## src/rtl/switch_pkg.sv

```systemverilog
// Shared switch-wide constants and types for the 4-port ingress/egress logic.
package switch_pkg;

  localparam int PORT_NUM = 4;
  localparam int DESC_W   = 8;

  typedef logic [1:0] port_idx_t;

endpackage

```

## src/rtl/voq_bank_fifo.sv

```systemverilog
// One virtual output queue: circular buffer with registered count and
// empty/full flags derived from the next-state count.
module voq_fifo
  import switch_pkg::*;
#(
  parameter int DEPTH  = 8,
  parameter int DATA_W = DESC_W,
  localparam int AW    = $clog2(DEPTH),
  localparam int CW    = $clog2(DEPTH) + 1
) (
  input  logic              clk,
  input  logic              reset,
  input  logic              wr_en,
  input  logic [DATA_W-1:0] wr_data,
  input  logic              rd_en,
  output logic [DATA_W-1:0] rd_data,
  output logic [CW-1:0]     count,
  output logic              empty,
  output logic              full
);

  logic [DATA_W-1:0] r_mem [DEPTH];
  logic [AW-1:0]     r_wr_ptr;
  logic [AW-1:0]     r_rd_ptr;
  logic [CW-1:0]     r_count;
  logic              r_empty;
  logic              r_full;

  logic              w_wr_fire;
  logic              w_rd_fire;
  logic [CW-1:0]     w_count_nxt;

  // Strobes are re-qualified locally so the FIFO never overruns or underruns
  // even if a caller forgets to gate them.
  assign w_wr_fire = wr_en && !r_full;
  assign w_rd_fire = rd_en && !r_empty;

  // Occupancy next-state: a simultaneous push and pop leave it unchanged.
  always_comb begin
    w_count_nxt = r_count;
    if (w_wr_fire && !w_rd_fire)
      w_count_nxt = r_count + CW'(1);
    else if (w_rd_fire && !w_wr_fire)
      w_count_nxt = r_count - CW'(1);
  end

  // Storage write; contents are deliberately left unreset.
  always_ff @(posedge clk) begin
    if (!reset && w_wr_fire)
      r_mem[r_wr_ptr] <= wr_data;
  end

  // Pointers, count and flags; pointers wrap naturally since DEPTH is 2^AW.
  always_ff @(posedge clk) begin
    if (reset) begin
      r_wr_ptr <= '0;
      r_rd_ptr <= '0;
      r_count  <= '0;
      r_empty  <= 1'b1;
      r_full   <= 1'b0;
    end else begin
      if (w_wr_fire) r_wr_ptr <= r_wr_ptr + AW'(1);
      if (w_rd_fire) r_rd_ptr <= r_rd_ptr + AW'(1);
      r_count <= w_count_nxt;
      r_empty <= (w_count_nxt == '0);
      r_full  <= (w_count_nxt == CW'(DEPTH));
    end
  end

  assign rd_data = r_mem[r_rd_ptr];
  assign count   = r_count;
  assign empty   = r_empty;
  assign full    = r_full;

endmodule

```

## src/rtl/voq_bank.sv

```systemverilog
// Bank of four VOQs: decodes enqueue destination and dequeue index into
// per-queue strobes, and registers the selected head as the dequeue result.
module voq_bank
  import switch_pkg::*;
#(
  parameter int DEPTH  = 8,
  parameter int DATA_W = DESC_W,
  localparam int CW    = $clog2(DEPTH) + 1
) (
  input  logic                   clk,
  input  logic                   reset,
  input  logic                   enq_valid,
  input  logic [1:0]             enq_dest,
  input  logic [DATA_W-1:0]      enq_data,
  output logic                   enq_ready,
  input  logic                   deq_en,
  input  logic [1:0]             deq_voq,
  output logic                   deq_valid,
  output logic [DATA_W-1:0]      deq_data,
  output logic                   deq_err,
  output logic [PORT_NUM-1:0]    voq_empty,
  output logic [PORT_NUM-1:0]    voq_full,
  output logic [PORT_NUM*CW-1:0] voq_count
);

  logic [DATA_W-1:0]   w_head [PORT_NUM];
  logic [PORT_NUM-1:0] w_wr_en;
  logic [PORT_NUM-1:0] w_rd_en;
  logic                w_enq_fire;
  logic                w_deq_fire;
  logic                w_deq_miss;

  logic                r_vld_p1;
  logic                r_err_p1;
  logic [DATA_W-1:0]   r_data_p1;

  // Ready looks only at registered full and the offered destination.
  assign enq_ready  = !voq_full[enq_dest];
  assign w_enq_fire = enq_valid && enq_ready;
  assign w_deq_fire = deq_en && !voq_empty[deq_voq];
  assign w_deq_miss = deq_en && voq_empty[deq_voq];

  // One-hot strobe decode for the addressed queues.
  always_comb begin
    w_wr_en = '0;
    w_rd_en = '0;
    for (int i = 0; i < PORT_NUM; i++) begin
      w_wr_en[i] = w_enq_fire && (port_idx_t'(enq_dest) == port_idx_t'(i));
      w_rd_en[i] = w_deq_fire && (port_idx_t'(deq_voq) == port_idx_t'(i));
    end
  end

  for (genvar g = 0; g < PORT_NUM; g++) begin : g_voq
    voq_fifo #(
      .DEPTH  (DEPTH),
      .DATA_W (DATA_W)
    ) u_fifo (
      .clk     (clk),
      .reset   (reset),
      .wr_en   (w_wr_en[g]),
      .wr_data (enq_data),
      .rd_en   (w_rd_en[g]),
      .rd_data (w_head[g]),
      .count   (voq_count[g*CW +: CW]),
      .empty   (voq_empty[g]),
      .full    (voq_full[g])
    );
  end

  // p0 -> p1: register selected head; data holds when nothing is dequeued.
  always_ff @(posedge clk) begin
    if (reset) begin
      r_vld_p1  <= 1'b0;
      r_err_p1  <= 1'b0;
      r_data_p1 <= '0;
    end else begin
      r_vld_p1 <= w_deq_fire;
      r_err_p1 <= w_deq_miss;
      if (w_deq_fire)
        r_data_p1 <= w_head[deq_voq];
    end
  end

  assign deq_valid = r_vld_p1;
  assign deq_err   = r_err_p1;
  assign deq_data  = r_data_p1;

endmodule

```

## config.mk

```make
export PLATFORM = ihp-sg13g2
export DESIGN_NAME = voq_bank
export DESIGN_NICKNAME = d
export VERILOG_FILES = /design/src/rtl/switch_pkg.sv /design/src/rtl/voq_bank_fifo.sv /design/src/rtl/voq_bank.sv
export SDC_FILE = /design/constraint.sdc
export NUM_CORES = 1
export LEC_CHECK = 0
export BUFFER_PORTS_ARGS = -buffer_cell sg13g2_buf_2
export CAP_MARGIN = 20
export CORE_UTILIZATION = 45
export CTS_CLUSTER_SIZE = 8
export DETAILED_ROUTE_END_ITERATION = 10
export SYNTH_ARGS = -nofsm -noshare
export SYNTH_HDL_FRONTEND = slang
export SYNTH_SLANG_ARGS = --single-unit
```

## constraint.sdc

```tcl
create_clock -name clk -period 1.3 [get_ports clk]
set_input_delay 0.13 -clock clk [delete_from_list [all_inputs] [get_ports clk]]
set_output_delay 0.13 -clock clk [all_outputs]
set_load 0.05 [all_outputs]
```

# Word-level counts from Yosys, hierarchy flattened
# Memory sizes are Yosys's and may differ from the RTL's. A register that Yosys moved wholly into a read port is not among the register bits.
# Cells that the tools add are included.
dict set report word_totals {
  regBits 58
  ram_bits 256
  out_inout_bits 35
  wordCells 144
  n_memories 4
}
dict set report op_classes {
  addsub 16
  magnitude_cmp 3
  eq_ne 10
  n_mux 31
  n_bitwise 1
  reduce_logical 56
}
# name words word_bits rd rd_ports_with_merged_regs write_ports line_no
set memory_table {}
lappend memory_table {{g_voq[0].u_fifo.r_mem} 8 8 1 1 1 voq_bank_fifo.sv:22} ;# logic [DATA_W-1:0] r_mem [DEPTH];
lappend memory_table {{g_voq[1].u_fifo.r_mem} 8 8 1 1 1 voq_bank_fifo.sv:22}
lappend memory_table {{g_voq[2].u_fifo.r_mem} 8 8 1 1 1 voq_bank_fifo.sv:22}
lappend memory_table {{g_voq[3].u_fifo.r_mem} 8 8 1 1 1 voq_bank_fifo.sv:22}
# cell n
set ops {}
lappend ops {{two-way mux 4 bit} 8}
lappend ops {{logical AND 1 bit} 31}
lappend ops {{adder 3 x 1 -> 3 bit, second input constant} 8}
lappend ops {{two-way mux 3 bit} 8}
lappend ops {{zero test 1 bit} 19}
lappend ops {{adder 4 x 1 -> 4 bit, second input constant} 4}
lappend ops {{binary-select mux 8 bit (select 2 bit)} 1}
lappend ops {{equality test 4 bit, second input constant} 4}
lappend ops {{zero test 4 bit} 4}
lappend ops {{two-way mux 8 bit} 2}
lappend ops {{subtractor 4 x 1 -> 4 bit, second input constant} 4}
lappend ops {{two-way mux 1 bit} 10}
lappend ops {{equality test 2 bit, second input constant} 4}
lappend ops {{less-than comparator 2 x 3 -> 1 bit, second input constant} 2}
lappend ops {{binary-select mux 1 bit (select 2 bit)} 2}
lappend ops {{equality test 2 x 1 -> 1 bit, second input constant} 2}
lappend ops {{zero test 2 bit} 2}
lappend ops {{greater-or-equal comparator 3 bit, second input constant} 1}
lappend ops {{inverter 2 -> 3 bit} 1}

# Longest topological paths before layout
# Gate-level depths: netlist (run 1).
dict set report depth {
  depth_word 11
  depth_mapped 8
  ltp_nobuf 5
}

# By module
# Synthesis (run 1) repeated with hierarchy kept, for this count alone.
dict set report hier_totals {
  cells_unflattened 1058
  area_unflattened_um2 27851.0
}
# mod n_inst cells_each area_each_um2 seq_area_each_um2
set modules_own_cells {}
lappend modules_own_cells {{voq_fifo at g_voq[0].u_fifo ...} 3 246 6604.4 3870.1}
lappend modules_own_cells {{voq_fifo at g_voq[1].u_fifo} 1 246 6649.7 3870.1}
lappend modules_own_cells {voq_bank 1 74 1388.0 489.9}

# Worst setup path before layout (run 1)
# OpenSTA, ideal clock, no wires.
dict set report synth_path {
  path_kind {reg-to-reg}
  start {register with a tool-made name}
  end {register r_data_p1[6], in the netlist deq_data[6]}
  arrival_time_ns 1.006
  setup_slack_ns 0.166
  path_stages_with_launch 8
  period_less_slack_ns 1.134
  path_cell_list {dfrbpq_1 buf_2 buf_4 mux4_1 nand3_1 nand3_1 nor4_1 a21oi_1}
}
# element line_no
set synth_rtl {}
lappend synth_rtl {{to (signal assigned)} voq_bank.sv:80} ;# r_data_p1 <= w_head[deq_voq];
lappend synth_rtl {{to (decl)} voq_bank.sv:35} ;# logic [DATA_W-1:0] r_data_p1;

==> results_dict.tcl, run 1 <==
set metrics [dict create \
    yosysWarnings 1 \
    comb_power_share_pct 6.0 \
    yosysTopAreaCell "dfrbpq_1" \
    hold_path_class "primary input to register" \
    cp-start-kind "register" \
    dieWidth_um 287 \
    drv_slew 0 \
    wl_per_cell_um 30.5 \
    yosysMostFrequentCell "dfrbpq_1" \
    fin_nets 1719 \
    start_util_pct 45.6 \
    fin_area_um2 34600 \
    drt_wl_total_mm 52.1 \
    antenna_found_initial 0 \
    numClockSinks 326 \
    yosys.area.top_type_share_pct 55.8 \
    pre_cts_ws_ps -38.8 \
    postSynthCellCount 1231 \
    syn_avg_cell_area_um2 23.3 \
    synth_area_leaders "dfrbpq_1 (56%), mux2_1 (18%), mux4_1 (6.4%), buf_1 (2.0%), nand3_1 (1.7%)" \
    gp_congestion 0.517 \
    area_growth_pct 21.0 \
    clk_path_buf_depth 3 \
    drive_gt1_share_pct 12.4 \
    grt_use_total_pct 8.35 \
    max_freq_ghz 0.810 \
    max_cap_viol_count 0 \
    antenna_left 0 \
    p_sw_share_pct 16.0 \
    p_seq_share_pct 58.4 \
    ys_top_cells_by_count "dfrbpq_1 (326), mux2_1 (289), buf_1 (77)" \
    ys.flop_type "dfrbpq_1" \
    drv_fanout 0 \
    ys_seq_area_share_pct 55.8 \
    final.fill_count 3171 \
    cp_max_fo 8 \
    grt-ovfl-total 0 \
    instances_no_fill 1709 \
    htree_levels 3 \
    clock_latency_ps 330 \
    cts-root-buf "buf_8" \
    netlist_area_um2 28600 \
    grt_max_degree 9 \
    final.setup_skew_ps 10.2 \
    finalPower_mw 24.8 \
    ys_seq_elements 326 \
    io_buffers 50 \
    min_period_ps 1230 \
    hold_buffers 0 \
    max-slew-margin-rel_pct 90.2 \
    grt_pass1_wl_mm 78.7 \
    dr.first_iter.drc_count 347 \
    io_pins 51 \
    setup_viol 0 \
    critical_path_required_ps 1500 \
    drt-pass1-iter-count 4 \
    fin_hold_ws_ps 87.9 \
    pwr-share-clk_pct 35.6 \
    postPlaceCellArea_um2 32100 \
    final_hold_viol_count 0 \
    powerDensity_nw_per_um2 716 \
    fp.coreArea_um2 62700 \
    drcViolationCount 0 \
    grt_pass1_vias 10800 \
    ir_worst_vdd_uv 15600 \
    ys_types 39 \
    setup_ws_ps 65.2 \
    fp-row-count 66 \
    clkTransAtPathRegs_ps 30 \
    dieHeight_um 287 \
    arrival_ps 1440 \
    status "finished, final reports clean" \
    worstMarginPinSlew_ps 245 \
    setup.worst_path.class "register to register" \
    cts_tree "built" \
    tapCellCount 0 \
    die-area_um2 82500 \
    vias 9987 \
    end_kind "register" \
    p_leak_nw 2000 \
    place_inst 1648 \
    vias_per_cell 5.84 \
    fin_crit_sh_pct 95.0 \
    hpwl_mm 39.4 \
    cts_buffers 50 \
    intPower_mw 20.8 \
    diodes 0 \
    p_sw_mw 3.98 \
]
[critical path: stages (launching register included)]
cell      delay [ps]
dfrbpq_1         200
buf_8            100
buf_1            150
mux4_1           180
nand3b_1         110
nand4_1          180
a21oi_2          120
a21oi_1           70
[layout by cell type, fill, tap and decap left out, types with 7 or more instances in the layout]
cell type and instances:
a21oi_1 29, buf_1 113, buf_8 44, inv_1 20, xor2_1 10, a21o_1 10, a221oi_1 9, mux4_1 48
and3_1 10, nor3_1 24, dfrbpq_1 321, nand2_1 30, buf_16 48, nand4_1 23, mux2_1 289, nand3b_1 15
o21ai_1 25, buf_2 70, xnor2_1 23, and2_1 14, nor4_1 7, tiehi 326, buf_4 17, nand3_1 54
nor2_1 50, nor2b_1 25
[routing by layer]
layer   routed length (um)  GRT usage, %
Metal4                 808             0
Metal3               23800          13.9
Metal2               27500          20.1
Metal5                  63             0
[final timing paths]
path / start / endpoint / slack, ps / cells past startpoint
setup / recovery: register / deq_data[3] / 70 / 7
hold / removal: enq_data[7] / g_voq[0].u_fifo.r_mem[5][7] / 90 / 2
setup reg to reg: register / deq_data[3] / 70 / 7
hold reg to reg: g_voq[1].u_fifo.r_mem[6][0] / g_voq[1].u_fifo.r_mem[6][0] / 310 / 1
[timing repair]
action                     CTS  global route
pin swaps                    1             4
gates resized for setup      1            18
setup buffers                1             2
setup endpoints to repair    2            34
[metrics by stage]
step	utilization, %	setup TNS (ps)
global route	55.2	-114
floorplan	-	0
global placement	51.1	-57.6
finish	55.2	0
CTS	55.0	0
detailed placement	51.1	-130
[flip-flops by register name (all words and copies together) (netlist names), named ones only]
signal and cells:
deq_data 8, deq_err 1, deq_valid 1, g_voq.u_fifo.count 16
g_voq.u_fifo.empty 4, g_voq.u_fifo.full 4, g_voq.u_fifo.r_mem 256, g_voq.u_fifo.r_rd_ptr 12
g_voq.u_fifo.r_wr_ptr 12
[cell type report]
| type | count | area [um2] | area share [%] |
|---|---|---|---|
| Multi-Input combinational cell | 740 | 11200 | 32.4 |
| Sequential cell | 326 | 16000 | 46.1 |
| Inverter | 24 | 142 | 0.409 |
| Tie cell | 326 | 2370 | 6.83 |
| Clock buffer | 57 | 2390 | 6.90 |
| Clock inverter | 1 | 7.26 | 0.0210 |
| Timing Repair Buffer | 235 | 2530 | 7.30 |
[power groups by stage]
| stage | Sequential (mW) | Clock [mW] | Combinational, mW |
|---|---|---|---|
| floorplan | 14.6 | 0 | 1.02 |
| global placement | 14.6 | 0 | 1.43 |
| detailed placement | 14.6 | 0 | 1.44 |
| CTS | 14.5 | 8.91 | 1.46 |
| global route | 14.5 | 9.28 | 1.61 |
| finish | 14.5 | 8.84 | 1.48 |
[cells by family after synthesis]
group           count (synthesis)  share of synthesized area, %
mux                           337                          24.7
flops                         326                          55.8
simple gates                  292                          9.84
buf+inv                       164                          5.17
compound gates                 78                          2.79
xor+xnor                       33                          1.67
other cells                     1                        0.0254
Note: power is estimated with default switching activity, not from simulation.
==> run 2, diff against run 1 <==
SETUP_SLACK_MARGIN = 0.2   (was not set)
==> run 2 against run 1 <==
  * Routed wire length is 0.88% higher
  * Critical endpoint unchanged
  * Clock-buffer cell count stayed put
  * Largest power group unchanged
  * Maximum frequency is 2.4% lower
  * Combinational power is 3% higher
  * Critical path type unchanged
  * Hold slack worse by 51 ps
  * Worst setup slack worse by 30 ps
  * Sequential cell count stayed put
  * Global-route usage hardly changed
  * Critical path depth is 1 lower
  * Clock power hardly changed
==> results_dict.tcl, run 2 (synthesized netlist as in run 1, its figures left out) <==
set metrics [dict create \
    cts_buffers 50 \
    metal2_length_mm 28.0 \
    io_buffers 50 \
    hold_path_class "primary input to register" \
    io_pins 51 \
    drt-pass1-iter-count 4 \
    grt-ovfl-total 0 \
    p_leak_nw 1960 \
    tapCellCount 0 \
    dr.first_iter.drc_count 401 \
    arrival_ps 1450 \
    place_inst 1637 \
    grt_pass1_vias 11000 \
    final_hold_viol_count 0 \
    fp-row-count 66 \
    cp_max_fo 3 \
    wl_metal3_mm 23.8 \
    cp-start-kind "register" \
    area_growth_pct 24.3 \
    final.fill_count 3146 \
    drv_fanout 0 \
    fin_nets 1762 \
    reg2reg_slack_ps 30 \
    hold_end "g_voq[2].u_fifo.r_mem[4][5]" \
    numClockSinks 326 \
    hold_depth 2 \
    multi_input_area_um2 11400 \
    start_util_pct 45.6 \
    htree_levels 3 \
    max-slew-margin-rel_pct 90.1 \
    status "finished, final reports clean" \
    rsz0062_at_grt "yes" \
    cts_tree "built" \
    mostFrequentLayoutCells "tiehi (326), dfrbpq_1 (309), mux2_1 (289), buf_1 (127), buf_2 (81)" \
    fp.coreArea_um2 62700 \
    die-area_um2 82500 \
    drive_gt1_share_pct 17.0 \
    drt_wl_total_mm 52.6 \
    grt_use_total_pct 8.34 \
    diodes 0 \
    end_kind "register" \
    dr_wl_metal4_um 775 \
    drv_slew 0 \
    cts-root-buf "buf_8" \
    final_common_cell "tiehi" \
    setup_viol 0 \
    clock_latency_ps 320 \
    dieHeight_um 287 \
    worstReg2RegEnd "deq_data[3]" \
    drcViolationCount 0 \
    fin_crit_sh_pct 97.3 \
    critical_path_required_ps 1490 \
    setup_ws_ps 34.7 \
    antenna_left 0 \
    final.setup_skew_ps 9.53 \
    antenna_found_initial 0 \
    grt_max_degree 9 \
    r2r_cells 6 \
    powerDensity_nw_per_um2 699 \
    pre_cts_ws_ps -89.1 \
    vias 10100 \
    clk_path_buf_depth 3 \
    clkTransAtPathRegs_ps 30 \
    gp_congestion 0.509 \
    vias_per_cell 5.79 \
    dieWidth_um 287 \
    max_cap_viol_count 0 \
    regMostFlops "g_voq.u_fifo.r_mem" \
    regArea_um2 16000 \
    largest_reg_flops 256 \
    instances_no_fill 1752 \
    setup.worst_path.class "register to register" \
    max_freq_ghz 0.790 \
    grt_pass1_wl_mm 79.5 \
    ir_worst_vdd_uv 10300 \
    worstMarginPinSlew_ps 247 \
    wl_per_cell_um 30.0 \
    hp-start "enq_data[5]" \
    hpwl_mm 39.2 \
    min_period_ps 1270 \
]
[run 2: cell types whose count changed in the layout (fill, tap and decap cells not counted), sizes merged]
cell | previous run | this run
buf | 292 | 335
[run 2: worst max-delay path, stage by stage (launching register included)]
cell	delay [ps]
dfrbpq_2	190
buf_8	80
mux4_1	240
nand3b_1	130
nand4_1	240
a21oi_2	170
a21oi_2	80
[run 2: per-stage QoR]
step                      cell area (um2)  power, mW  hold WS, ps  setup TNS [ps]  util, %
after floorplan                     31000       15.6          297               0        -
after global placement              32000       16.0          306           -94.2     51.0
after detailed placement            32000       16.0          309            -220     51.0
after CTS                           35000       24.9         1.65               0     55.8
after global routing                35600       25.5         5.38               0     56.7
final                               35600       24.9         36.8               0     56.7
[run 2: what timing repair did]
| item | in CTS | in global routing |
|---|---|---|
| endpoints found under the setup margin | 253 | 287 |
| setup buffers | 30 | 27 |
| endpoints found under the hold margin | 0 | 0 |
| hold buffers | 0 | 0 |
| pin swaps | 31 | 51 |
| gates resized for setup | 70 | 64 |
[run 2: layer usage]
metal,GRT usage (%),vias up,share of wire [%]
Metal1,-,5394,-
Metal5,0,-,0
Metal3,14.0,114,45
Metal2,19.8,4641,53
Metal4,0.0831,0,1.5
[run 2: area by class of cell]
type                       count  share of cell area, %
tie                          326                   6.65
sequential                   326                   45.0
clock buffer                  57                   6.71
timing repair buffer         278                   9.13
clock inverter                 1                 0.0204
inverter                      24                  0.403
multi-input combinational    740                   32.1
[run 2: worst max path at each step]
stage / startpoint / endpoint
final: register / deq_data[3]
after global routing: g_voq[2].u_fifo.full / g_voq[2].u_fifo.r_mem[4][4]
after CTS: register / deq_data[3]
after detailed placement: register / deq_data[3]
after global placement: register / deq_data[3]
after floorplan: g_voq[2].u_fifo.count[0] / g_voq[2].u_fifo.full
[run 2: report_power, final]
group	total, mW	switching (mW)	internal, mW
logic	1.53	0.789	0.744
registers	14.5	0.205	14.3
clock network	8.87	3.02	5.84
total	24.9	4.01	20.9
==> run 3, diff against run 2 <==
PLACE_DENSITY = 0.66   (was not set)
clock period = 1.14 ns   (was 1.3 ns; I/O delays follow)
==> run 3 against run 2 <==
  * The run now ends with setup timing unresolved
  * Final cell count rose by 3.1%
  * Clock skew grew 2.5 ps
  * Final area up 2.8%
  * Clock power grew 13%
  * Global-route usage is 0.091 points higher
  * Sequential power up 14%
  * Die area unchanged
  * Power rose by 14%
  * Critical endpoint is now deq_data[0]
  * Largest power group unchanged
==> results_dict.tcl, run 3 (synthesized netlist as in run 1, its figures left out) <==
set metrics [dict create \
    p_leak_nw 1920 \
    instances_no_fill 1806 \
    vias 10400 \
    hold_buffers 0 \
    ir_worst_vdd_uv 13500 \
    gp_congestion 0.507 \
    metal2_length_mm 28.3 \
    cp_max_fo 5 \
    cp-start-kind "register" \
    clkTransAtPathRegs_ps 30 \
    start_util_pct 45.6 \
    final.setup_skew_ps 12.0 \
    hpwl_mm 40.1 \
    final_hold_viol_count 0 \
    setup_viol 73 \
    grt_use_total_pct 8.43 \
    critical_path_required_ps 1340 \
    largest_reg_flops 256 \
    cts_tree "built" \
    arrival_ps 1480 \
    powerDensity_nw_per_um2 776 \
    mostFrequentLayoutCells "tiehi (326), dfrbpq_1 (302), mux2_1 (289), buf_1 (151), buf_8 (92)" \
    end_kind "register" \
    tapCellCount 0 \
    htree_levels 3 \
    min_period_ps 1280 \
    max-slew-margin-rel_pct 88.6 \
    numClockSinks 326 \
    wl_metal3_mm 24.3 \
    dieWidth_um 287 \
    fp-row-count 66 \
    cts-root-buf "buf_8" \
    fp.coreArea_um2 62700 \
    max_freq_ghz 0.778 \
    antenna_found_initial 0 \
    p_seq_share_pct 58.2 \
    drt-pass1-iter-count 5 \
    die-area_um2 82500 \
    max_cap_viol_count 0 \
    setup.worst_path.class "register to register" \
    grt_pass1_wl_mm 80.4 \
    grt_max_degree 9 \
    wl_per_cell_um 29.7 \
    rsz0062_at_grt "yes" \
    hold_path_class "primary input to register" \
    diodes 0 \
    vias_per_cell 5.75 \
    drv_slew 0 \
    dr.first_iter.drc_count 465 \
    p_sw_share_pct 16.0 \
    clock_latency_ps 320 \
    area_growth_pct 27.8 \
    violations "setup timing" \
    regMostFlops "g_voq.u_fifo.r_mem" \
    worstMarginPinSlew_ps 285 \
    grt_pass1_vias 11200 \
    clk_path_buf_depth 3 \
    dieHeight_um 287 \
    final_common_cell "tiehi" \
    place_inst 1685 \
    tns_ps -2670 \
    p_sw_mw 4.53 \
    fin_nets 1816 \
    cts_buffers 50 \
    io_buffers 50 \
    reg2reg_slack_ps -140 \
    intPower_mw 23.9 \
    fin_crit_sh_pct 113 \
    drive_gt1_share_pct 19.4 \
    status "finished, violations left" \
    pwr-share-clk_pct 35.4 \
    drv_fanout 0 \
    setup_ws_ps -145 \
    drcViolationCount 0 \
    grt-ovfl-total 0 \
    io_pins 51 \
    comb_power_share_pct 6.4 \
    drt_wl_total_mm 53.6 \
    dr_wl_metal4_um 959 \
    antenna_left 0 \
]
run 3: cell types whose count changed in the layout (fill, tap and decap cells not counted), sizes merged:
cell	delta
buf	+54
run 3: what timing repair did:
item / 4_1_cts / 5_1_grt
setup buffers: 34 / 29
pin swaps: 53 / 43
setup endpoints to repair: 320 / 321
gates resized for setup: 78 / 71
run 3: final cells by class:
class                           instances  area (um2)
Clock inverter                          1        7.26
Clock buffer                           57        2390
Tie cell                              326        2370
Multi-Input combinational cell        740       11500
Fill cell                            3076       26200
Sequential cell                       326       16000
Inverter                               24         154
Timing Repair Buffer                  332        4120
run 3: stage by stage:
step           instance area, um2  hold WS (ps)  utilization (%)  setup WS, ps  total power, mW
3_3_place_gp                32700           308             52.1          -243             18.3
5_1_grt                     36600          54.1             58.3          -226             29.1
2_1_floorplan               31500           297                -           129             17.8
3_5_place_dp                32700           309             52.1          -210             18.3
4_1_cts                     35900          29.5             57.1          -168             28.4
6_report                    36600          73.0             58.3          -145             28.4
run 3: critical path, stage by stage, from the launching register on:
cell and delay [ps]:
dfrbpq_2 180, buf_8 80, buf_1 80, buf_8 90
mux4_1 270, nand3_1 90, nand4_1 180, nor3_2 110
a21oi_2 70
run 3: final timing paths:
| kind | end | startpoint | cells after the start |
|---|---|---|---|
| max reg2reg | deq_data[0] | register | 8 |
| min | deq_valid | deq_en | 3 |
| min reg2reg | g_voq[3].u_fifo.r_mem[1][6] | g_voq[3].u_fifo.r_mem[1][6] | 1 |
| max | deq_data[0] | register | 8 |
run 3: power groups by stage:
stage / clock network [mW] / logic (mW) / registers, mW
floorplan: 0 / 1.19 / 16.6
global placement: 0 / 1.67 / 16.6
detailed placement: 0 / 1.68 / 16.6
CTS: 10.1 / 1.75 / 16.5
global route: 10.5 / 1.97 / 16.6
finish: 10.0 / 1.81 / 16.5
run 3: metal layers:
layer	up-vias	track usage [%]	share of wire, %
Metal5	-	0	0
Metal4	0	0.161	1.8
Metal3	140	14.1	45
Metal2	4719	20.0	53
Metal1	5518	-	-
